**config.mk**
```make
export PLATFORM = ihp-sg13g2
export DESIGN_NAME = bin_to_bcd_seq
export DESIGN_NICKNAME = d
export VERILOG_FILES = /design/src/rtl/bin_to_bcd_seq_pkg.sv /design/src/rtl/bcd_digit_adj.sv /design/src/rtl/bin_to_bcd_seq.sv
export SDC_FILE = /design/constraint.sdc
export NUM_CORES = 1
export LEC_CHECK = 0
export BUFFER_PORTS_ARGS = -buffer_cell sg13g2_buf_2
export CAP_MARGIN = 20
export CORE_UTILIZATION = 51
export DETAILED_ROUTE_END_ITERATION = 10
export HOLD_SLACK_MARGIN = 0.03
export PLACE_DENSITY = 0.81
export SLEW_MARGIN = 30
export SYNTH_ARGS = -nofsm -noshare
export SYNTH_HDL_FRONTEND = slang
export SYNTH_SLANG_ARGS = --single-unit
```
**constraint.sdc**
```tcl
create_clock -name iCLK -period 0.9 [get_ports iCLK]
set_input_delay 0.135 -clock iCLK [delete_from_list [all_inputs] [get_ports iCLK]]
set_output_delay 0.135 -clock iCLK [all_outputs]
set_load 0.03 [all_outputs]
```
**src/rtl/bin_to_bcd_seq_pkg.sv**
```systemverilog
// ---------------------------------------------------------------------------
// bin_to_bcd_seq_pkg
// Shared definitions for the sequential binary-to-BCD converter:
//   - converter FSM state encoding (2 bits)
//   - BCD digit width and the blank code understood by hex_to_7seg
//   - double-dabble per-digit adjust helper
// ---------------------------------------------------------------------------
package bin_to_bcd_seq_pkg;

    localparam int         DIG_W     = 4;
    localparam logic [3:0] BCD_BLANK = 4'd10;
    localparam logic [3:0] BCD_NINE  = 4'd9;

    typedef enum logic [1:0] {
        S_IDLE   = 2'd0,
        S_SHIFT  = 2'd1,
        S_FINISH = 2'd2
    } state_t;

    // Double-dabble correction: a digit of 5 or more would become >= 10 after
    // the next shift, so pre-add 3. The result stays inside the 4-bit digit.
    function automatic logic [3:0] dabble_adj(input logic [3:0] d);
        return (d >= 4'd5) ? (d + 4'd3) : d;
    endfunction

endpackage

```
**src/rtl/bcd_digit_adj.sv**
```systemverilog
// ---------------------------------------------------------------------------
// bcd_digit_adj
// Combinational double-dabble digit correction: add 3 when the digit is >= 5.
// Ports:
//   din   in  4  BCD digit before the shift
//   dout  out 4  corrected digit, ready to be shifted left by one
// ---------------------------------------------------------------------------
module bcd_digit_adj
    import bin_to_bcd_seq_pkg::*;
(
    input  logic [DIG_W-1:0] din,
    output logic [DIG_W-1:0] dout
);

    assign dout = dabble_adj(din);

endmodule

```
**src/rtl/bin_to_bcd_seq.sv**
```systemverilog
// ---------------------------------------------------------------------------
// bin_to_bcd_seq
// Sequential double-dabble converter: binary value (ms) -> NDIG BCD digits,
// one shift per clock. Start/busy/done handshake; the digit outputs are
// registered and only change on the cycle oDONE pulses, so a display fed from
// oDIG never sees a partially converted value.
//
// Parameters:
//   IN_W  input binary width (1..16)
//   NDIG  number of BCD output digits; values above 10**NDIG-1 saturate
//
// Ports:
//   iCLK    in   1       clock
//   iRST_N  in   1       asynchronous active-low reset
//   iBIN    in   IN_W    binary value, sampled only when a start is accepted
//   iSTART  in   1       conversion request (level or pulse)
//   oBUSY   out  1       conversion in progress
//   oDONE   out  1       one-cycle pulse: new digits valid
//   oOVF    out  1       last accepted value exceeded 10**NDIG-1 (saturated)
//   oDIG    out  4*NDIG  BCD digits, [3:0] = least significant
//
// Build option:
//   LEADING_ZERO_BLANK_EN  when defined, digits above the most significant
//   non-zero digit are output as BCD_BLANK (digit 0 is never blanked, and a
//   saturated result is never blanked).
// ---------------------------------------------------------------------------
module bin_to_bcd_seq
    import bin_to_bcd_seq_pkg::*;
#(
    parameter int IN_W = 14,
    parameter int NDIG = 4
)(
    input  logic                    iCLK,
    input  logic                    iRST_N,
    input  logic [IN_W-1:0]         iBIN,
    input  logic                    iSTART,
    output logic                    oBUSY,
    output logic                    oDONE,
    output logic                    oOVF,
    output logic [DIG_W*NDIG-1:0]   oDIG
);

    localparam int MAX_VAL = 10**NDIG - 1;
    localparam int BCD_W   = DIG_W * NDIG;
    localparam int CNT_W   = $clog2(IN_W + 1);
    localparam logic [CNT_W-1:0] LAST_CNT = CNT_W'(IN_W - 1);
    localparam logic [BCD_W-1:0] ALL_NINES = {NDIG{BCD_NINE}};

    state_t             state_q, state_d;
    logic [CNT_W-1:0]   cnt_q, cnt_d;
    logic [IN_W-1:0]    bin_q, bin_d;
    logic [BCD_W-1:0]   bcd_q, bcd_d;
    logic               ovf_pend_q, ovf_pend_d;
    logic               spill_q, spill_d;
    logic               busy_q, busy_d;
    logic               done_q, done_d;
    logic               ovf_q, ovf_d;
    logic [BCD_W-1:0]   dig_q, dig_d;

    logic [BCD_W-1:0]   bcd_adj;
    logic [BCD_W-1:0]   dig_fmt;
    logic               in_ovf;
    logic               sat;

    assign in_ovf = (32'(iBIN) > 32'(MAX_VAL));

    // A bit falling out of the top digit can only happen for an out-of-range
    // input; it is folded into the saturation decision so the top adjust bit
    // has a defined meaning rather than being silently discarded.
    assign sat = ovf_pend_q | spill_q;

    // One adjust unit per digit, all operating on the current BCD field.
    generate
        for (genvar gi = 0; gi < NDIG; gi++) begin : g_adj
            bcd_digit_adj u_adj (
                .din  (bcd_q[gi*DIG_W +: DIG_W]),
                .dout (bcd_adj[gi*DIG_W +: DIG_W])
            );
        end
    endgenerate

`ifdef LEADING_ZERO_BLANK_EN
    // Walk from the most significant digit down; blank zeros until the first
    // non-zero digit is seen. Digit 0 is excluded so a value of 0 shows "0".
    always_comb begin
        logic seen;
        seen    = 1'b0;
        dig_fmt = bcd_q;
        for (int i = NDIG - 1; i >= 1; i--) begin
            if (!seen && (bcd_q[i*DIG_W +: DIG_W] == 4'd0)) begin
                dig_fmt[i*DIG_W +: DIG_W] = BCD_BLANK;
            end else begin
                seen = 1'b1;
            end
        end
    end
`else
    assign dig_fmt = bcd_q;
`endif

    always_comb begin
        state_d    = state_q;
        cnt_d      = cnt_q;
        bin_d      = bin_q;
        bcd_d      = bcd_q;
        ovf_pend_d = ovf_pend_q;
        spill_d    = spill_q;
        busy_d     = busy_q;
        done_d     = 1'b0;
        ovf_d      = ovf_q;
        dig_d      = dig_q;

        case (state_q)
            S_IDLE: begin
                if (iSTART) begin
                    bin_d      = iBIN;
                    bcd_d      = '0;
                    cnt_d      = '0;
                    ovf_pend_d = in_ovf;
                    spill_d    = 1'b0;
                    busy_d     = 1'b1;
                    state_d    = S_SHIFT;
                end
            end

            S_SHIFT: begin
                // Adjust first, then shift the {bcd, bin} register left by one.
                bcd_d   = {bcd_adj[BCD_W-2:0], bin_q[IN_W-1]};
                bin_d   = bin_q << 1;
                spill_d = spill_q | bcd_adj[BCD_W-1];
                cnt_d   = cnt_q + CNT_W'(1);
                if (cnt_q == LAST_CNT) begin
                    state_d = S_FINISH;
                end
            end

            S_FINISH: begin
                dig_d   = sat ? ALL_NINES : dig_fmt;
                ovf_d   = ovf_pend_q;
                done_d  = 1'b1;
                busy_d  = 1'b0;
                state_d = S_IDLE;
            end

            default: begin
                state_d = S_IDLE;
                busy_d  = 1'b0;
            end
        endcase
    end

    always_ff @(posedge iCLK or negedge iRST_N) begin
        if (!iRST_N) begin
            state_q    <= S_IDLE;
            cnt_q      <= '0;
            bin_q      <= '0;
            bcd_q      <= '0;
            ovf_pend_q <= 1'b0;
            spill_q    <= 1'b0;
            busy_q     <= 1'b0;
            done_q     <= 1'b0;
            ovf_q      <= 1'b0;
            dig_q      <= '0;
        end else begin
            state_q    <= state_d;
            cnt_q      <= cnt_d;
            bin_q      <= bin_d;
            bcd_q      <= bcd_d;
            ovf_pend_q <= ovf_pend_d;
            spill_q    <= spill_d;
            busy_q     <= busy_d;
            done_q     <= done_d;
            ovf_q      <= ovf_d;
            dig_q      <= dig_d;
        end
    end

    assign oBUSY = busy_q;
    assign oDONE = done_q;
    assign oOVF  = ovf_q;
    assign oDIG  = dig_q;

endmodule

```
==> results of run 1 <==
## registers in the layout (all words and copies together) (netlist names)
name,cells
bcd_q,16
spill_q,1
oOVF,1
state_q,2
bin_q,14
ovf_pend_q,1
cnt_q,4
oDIG,16
oBUSY,1
oDONE,1
## layer usage
metal	track usage, %	up-vias	wire length [um]
Metal1	-	1095	-
Metal2	19.2	940	4860
Metal3	10.1	49	3310
Metal4	0.0271	2	198
Metal5	0	-	4
## layout make-up
| type | instances | area [um2] |
|---|---|---|
| Inverter | 36 | 196 |
| Clock buffer | 17 | 392 |
| Fill cell | 447 | 3200 |
| Clock inverter | 7 | 38.1 |
| Multi-Input combinational cell | 149 | 1710 |
| Sequential cell | 57 | 2800 |
| Timing Repair Buffer | 77 | 782 |
## critical path: cells and delay by family, from the launching register on
| kind | cells | cell delay (ns) |
|---|---|---|
| compound gates | 2 | 0.12 |
| flops | 1 | 0.21 |
| buf+inv | 1 | 0.15 |
| simple gates | 2 | 0.31 |
## cell families (layout without fill, tap and decap cells)
kind of cell | after synthesis | in the layout | share of synthesized area (%)
AOI/OAI and AO/OA | 60 | 60 | 12.6
and+or+nand+nor | 58 | 58 | 11.0
DFF | 57 | 57 | 58.2
buffers and inverters | 47 | 137 | 6.84
muxes | 27 | 27 | 10.2
xor gates and xnor gates | 4 | 4 | 1.21
## worst min-delay path by stage
stage / from / to / slack (ns) / cells after the start
floorplan: iRST_N / bcd_q[0] / 0.23 / 0
global placement: oDIG[7] / oDIG[7] / 0.29 / 2
detailed placement: oDIG[0] / oDIG[0] / 0.29 / 2
CTS: iRST_N / cnt_q[1] / 0.07 / 1
global route: iRST_N / cnt_q[1] / 0.06 / 1
finish: iRST_N / cnt_q[1] / 0.06 / 1
## synthesized netlist by cell type, types with 4 or more instances
master	count
o21ai_1	27
a21oi_1	4
nand2_1	11
xnor2_1	4
and3_1	4
nand3_1	5
a22oi_1	26
inv_1	36
nor2_1	14
dfrbpq_1	57
buf_2	7
mux2_1	27
nor3_1	4
## per-stage QoR
stage	power, uW	setup WS (ns)
after detailed placement	7950	-0.0852
after global routing	10700	-0.0714
after CTS	10100	0.00353
final	10200	-0.0258
after global placement	7820	-0.00680
after floorplan	7100	0.0209
## timing repair
item | 4_1_cts | 5_1_grt
endpoints found under the setup margin | 25 | 39
pin swaps | 0 | 1
endpoints found under the hold margin | 2 | 0
hold buffers | 2 | 0
setup buffers | 1 | 1
gates resized for setup | 7 | 9
## power groups by stage
stage / Clock (uW) / Combinational (uW) / Sequential, uW
finish: 2090 / 2790 / 5300
global placement: 0 / 2540 / 5280
CTS: 2120 / 2710 / 5290
global route: 2240 / 3060 / 5390
floorplan: 0 / 1740 / 5370
detailed placement: 0 / 2640 / 5310
==> impl_metrics.csv, run 1 <==
group,metric,value,unit
clock_tree,cts_buffer_depth,2,
run_status,outcome,"finished, violations left",
sta,setup_slack,-0.0258,ns
yosys,syn_nets,270,
clock_tree,clock_latency,0.32,ns
power_and_ir_drop,p_per_area,1720,nW/um2
finish,mostFrequentLayoutCells,"dfrbpq_1 (55), buf_2 (44), inv_1 (43)",
place,place_congestion,0.462,
clock_tree,tritoncts,"built",
worst_setup_path,ff2ff_path_depth,5,
yosys,synthFlopType,"dfrbpq_1",
floorplan,initial_core_util,52.7,%
worst_setup_path,critPathKind,"flip-flop to flip-flop",
worst_setup_path,cp_slowest_cell,"dfrbpq_2",
power_and_ir_drop,internal_power,7590,uW
grt,grt_pass1_wl,13700,um
grt,antenna_found_initial,0,
sta,drv_slew,0,
detailed_routing,wl_per_cell,24.4,um
power_and_ir_drop,ir_drop,0.0128,V
sta,rsz0062_at_grt,"yes",
yosys,syn_area_per_cell,19.0,um2
detailed_routing,ant_nets,0,
power_and_ir_drop,switching_share,25.4,%
place,place_inst,315,
sta,fin_crit,0.926,ns
worst_setup_path,r2r-start,"state_q[0]",
yosys,netlist_instances,253,
worst_setup_path,crit_start,"state_q[0]",
place,place_area,5360,um2
floorplan,ios,36,
yosys,synthTopCellsByArea,"dfrbpq_1 (58%), mux2_1 (10%), a22oi_1 (5.9%)",
clock_tree,clk_pin_slew,0.03,ns
sta,tns,-0.107,ns
worst_setup_path,r2r_end,"bcd_q[5]",
sta,relSlewSlack,91.6,%
finish,finish.net_count,355,
finish,final_common_cell,"dfrbpq_1",
run_status,violations,"fanout limit, setup timing",
place,io_buffer_count,35,
finish,area_delta_synth_final,23.2,%
finish,num_antenna_cells,0,
clock_tree,cts_root_buf,"buf_4",
sta,tightest_slew,0.211,ns
grt,grt_pass1_vias,2172,
floorplan,core_area,9120,um2
floorplan,die_h,132,um
worst_hold_path,hp-class,"input pin to async pin",
yosys,mappedNetlistArea,4800,um2
finish,final_util,64.9,%
power_and_ir_drop,switchingPower,2590,uW
detailed_routing,drc_errors,0,
grt,grt_remaining_overflow,0,
power_and_ir_drop,p_leak,0.241,uW
sta,skew,0.00211,ns
detailed_routing,dr.pass1.iters,4,
power_and_ir_drop,power_frac_seq,52.1,%
sta,fanout_violations,1,
finish,layout-drive-gt1-share,23.6,%
grt,grt_max_degree,17,
sta,min_period_over_period,103,%
sta,finalSetupViolCount,9,
sta,fmax,1.08,GHz
worst_setup_path,crit_arrival,1.12,ns
place,dpl.hpwl,6090,um
finish,fin_area,5920,um2
flow_run,max_cap_violations,0,
clock_tree,numCtsBuffers,17,
yosys,yosysWarningCount,1,
yosys,synth_top_area_share,58.2,%
clock_tree,numClockSinks,57,
worst_setup_path,r2r_setup_slack,-0.03,ns
detailed_routing,vias_per_cell,6.08,
grt,track_usage,7.05,%
worst_setup_path,worst-path-max-fanout,7,
detailed_routing,drt_wl_total,8380,um
detailed_routing,drt_iter0_drc,155,
power_and_ir_drop,clkPwrFrac,20.5,%
worst_setup_path,endpoint,"bcd_q[5]",
worst_setup_path,cp-end-kind,"flip-flop",
floorplan,dieWidth,132,um
yosys,ys_types,29,
sta,worst_hold_slack,0.0649,ns
floorplan,rows,25,
detailed_routing,num_vias,2086,
yosys,yosys.area.top_type,"dfrbpq_1",
yosys,ys_seq_area_share,58.2,%
floorplan,nWellTaps,0,
floorplan,dieArea,17400,um2
finish,finalNonFillerCells,343,
sta,finalHoldViolCount,0,
worst_setup_path,slowest_delay,0.21,ns
clock_tree,htree_levels,4,
yosys,ys_ff_latch,57,
worst_setup_path,startpoint_type,"flip-flop",
worst_setup_path,cp_data_required_time,1.09,ns
worst_setup_path,cp_cell_sequence,"nor2b_2 -> buf_2 -> and3_1 -> o21ai_1 -> o21ai_1",
worst_setup_path,crit_path_frequent_cell,"o21ai_1",
power_and_ir_drop,p_comb_share,27.4,%
No activity file was read; power rests on OpenSTA's default activity.
==> run 2: changes to the inputs <==
--- a/config.mk
+++ b/config.mk
@@ -5,7 +5,7 @@
 export SDC_FILE = /design/constraint.sdc
 export NUM_CORES = 1
 export LEC_CHECK = 0
-export BUFFER_PORTS_ARGS = -buffer_cell sg13g2_buf_2
+export BUFFER_PORTS_ARGS = -buffer_cell sg13g2_buf_1
 export CAP_MARGIN = 20
 export CORE_UTILIZATION = 51
 export DETAILED_ROUTE_END_ITERATION = 10
==> run 2 against run 1 <==
Compared with the run above: the run still ends with fanout limit, setup timing unresolved; register-to-register slack hardly changed; clock skew increased by 0.0019 ns; clock-buffer cell count unchanged.
==> impl_metrics.csv, run 2 (same netlist as run 1, synthesis figures left out) <==
group,metric,value,unit
detailed_routing,drt_iter0_drc,128,
sta,rsz0062_at_grt,"yes",
finish,num_antenna_cells,0,
detailed_routing,num_vias,2118,
detailed_routing,ant_nets,0,
clock_tree,numCtsBuffers,17,
clock_tree,cts_root_buf,"buf_4",
grt,grt-busiest-layer,"Metal2",
worst_hold_path,hp-class,"input pin to flip-flop",
place,pre_cts_slack,-0.0149,ns
clock_tree,clock_latency,0.33,ns
sta,tightest_slew,0.259,ns
grt,grt_remaining_overflow,0,
floorplan,ios,36,
sta,setup_slack,-0.0311,ns
floorplan,dieArea,17400,um2
grt,antenna_found_initial,0,
place,dpl.hpwl,5780,um
flow_run,max_cap_violations,0,
detailed_routing,dr.pass1.iters,4,
detailed_routing,vias_per_cell,6.09,
worst_setup_path,startpoint_type,"flip-flop",
worst_setup_path,r2r_setup_slack,-0.03,ns
clock_tree,numClockSinks,57,
clock_tree,tritoncts,"built",
sta,tns,-0.130,ns
detailed_routing,wl_per_cell,23.4,um
power_and_ir_drop,clkPwrFrac,20.6,%
place,place_congestion,0.466,
clock_tree,htree_levels,4,
grt,metal3_usage,9.03,%
power_and_ir_drop,p_per_area,1710,nW/um2
floorplan,die_h,132,um
floorplan,rows,25,
sta,drv_slew,0,
power_and_ir_drop,internal_power,7610,uW
finish,layout-drive-gt1-share,13.5,%
detailed_routing,wl_metal4,219,um
worst_setup_path,critPathKind,"flip-flop to flip-flop",
power_and_ir_drop,switching_share,25.2,%
power_and_ir_drop,power_frac_seq,52.0,%
grt,grtUsagemetal4,0,%
place,io_buffer_count,35,
sta,fin_crit,0.931,ns
grt,grt_max_degree,17,
finish,mostFrequentLayoutCells,"buf_1 (56), dfrbpq_1 (55), inv_1 (43)",
floorplan,dieWidth,132,um
power_and_ir_drop,ir_drop,0.00777,V
power_and_ir_drop,switchingPower,2560,uW
floorplan,core_area,9120,um2
finish,area_delta_synth_final,23.7,%
sta,skew,0.00398,ns
grt,track_usage,6.56,%
sta,finalSetupViolCount,8,
power_and_ir_drop,p_comb_share,27.4,%
detailed_routing,metal3_length,3270,um
run_status,violations,"fanout limit, setup timing",
detailed_routing,drc_errors,0,
worst_setup_path,cp_data_required_time,1.11,ns
worst_setup_path,worst-path-max-fanout,5,
grt,grt_util_metal2,18.4,%
worst_setup_path,cp-end-kind,"flip-flop",
sta,finalHoldViolCount,0,
sta,min_period_over_period,103,%
detailed_routing,drt_wl_total,8150,um
finish,finish.net_count,360,
floorplan,nWellTaps,0,
detailed_routing,wl_metal2,4660,um
power_and_ir_drop,p_leak,0.240,uW
grt,grt_pass1_wl,12500,um
sta,fmax,1.07,GHz
worst_setup_path,ff2ff_path_depth,4,
finish,final_common_cell,"buf_1",
worst_hold_path,whs_path_depth,3,
clock_tree,clk_pin_slew,0.03,ns
worst_setup_path,crit_arrival,1.14,ns
floorplan,initial_core_util,52.7,%
sta,fanout_violations,1,
grt,grt_pass1_vias,2031,
run_status,outcome,"finished, violations left",
clock_tree,cts_buffer_depth,2,
sta,relSlewSlack,89.7,%
## run 2: changes by cell type in the layout (fill, tap and decap cells not counted), sizes merged
cell	delta
buf	+5
## run 2: power by group through the flow
| stage | clock (uW) | combinational [uW] | sequential, uW |
|---|---|---|---|
| finish | 2100 | 2780 | 5290 |
| global route | 2240 | 3060 | 5370 |
| CTS | 2130 | 2610 | 5280 |
| detailed placement | 0 | 2600 | 5300 |
| global placement | 0 | 2520 | 5270 |
| floorplan | 0 | 1740 | 5370 |
## run 2: worst max-delay path, stage by stage (launching register included)
cell and delay [ns]:
dfrbpq_2 0.20, nor2b_2 0.17, buf_2 0.15, mux2_1 0.18, mux2_1 0.12
## run 2: per-stage QoR
step / total power (uW) / hold WS (ns) / instances / utilization (%) / cell area [um2]
2_1_floorplan: 7100 / 0.232 / 253 / - / 4810
3_3_place_gp: 7790 / 0.278 / 314 / 58.3 / 5320
3_5_place_dp: 7900 / 0.280 / 314 / 58.3 / 5320
4_1_cts: 10000 / 0.0765 / 340 / 63.5 / 5790
5_1_grt: 10700 / 0.0726 / 348 / 65.2 / 5940
6_report: 10200 / 0.0865 / 348 / 65.2 / 5940
## run 2: layer usage
metal   part of all wire, %  up-vias
Metal3                   40       53
Metal1                    -     1102
Metal2                   57      963
Metal5                    0        -
Metal4                  2.7        0
## run 2: path summary, 6_finish.rpt
check                                 from   endpoint
worst max-delay path            state_q[0]   bin_q[9]
worst min-delay path               iBIN[3]   bin_q[3]
worst max register to register  state_q[0]   bin_q[9]
worst min register to register        oOVF       oOVF
max in group asynchronous           iRST_N  bcd_q[10]
min in group asynchronous           iRST_N   oDIG[12]
## run 2: cell type report
cell class | count | area [um2]
Sequential cell | 57 | 2800
Multi-Input combinational cell | 149 | 1690
Inverter | 36 | 196
Clock buffer | 17 | 392
Timing Repair Buffer | 82 | 831
Fill cell | 441 | 3180
Clock inverter | 7 | 38.1
## run 2: timing repair
action | 4_1_cts | 5_1_grt
cloned | 0 | 0
pin swaps | 0 | 7
setup buffers | 0 | 8
endpoints found under the hold margin | 2 | 0
gates resized for setup | 4 | 12
hold buffers | 2 | 0
endpoints found under the setup margin | 15 | 47
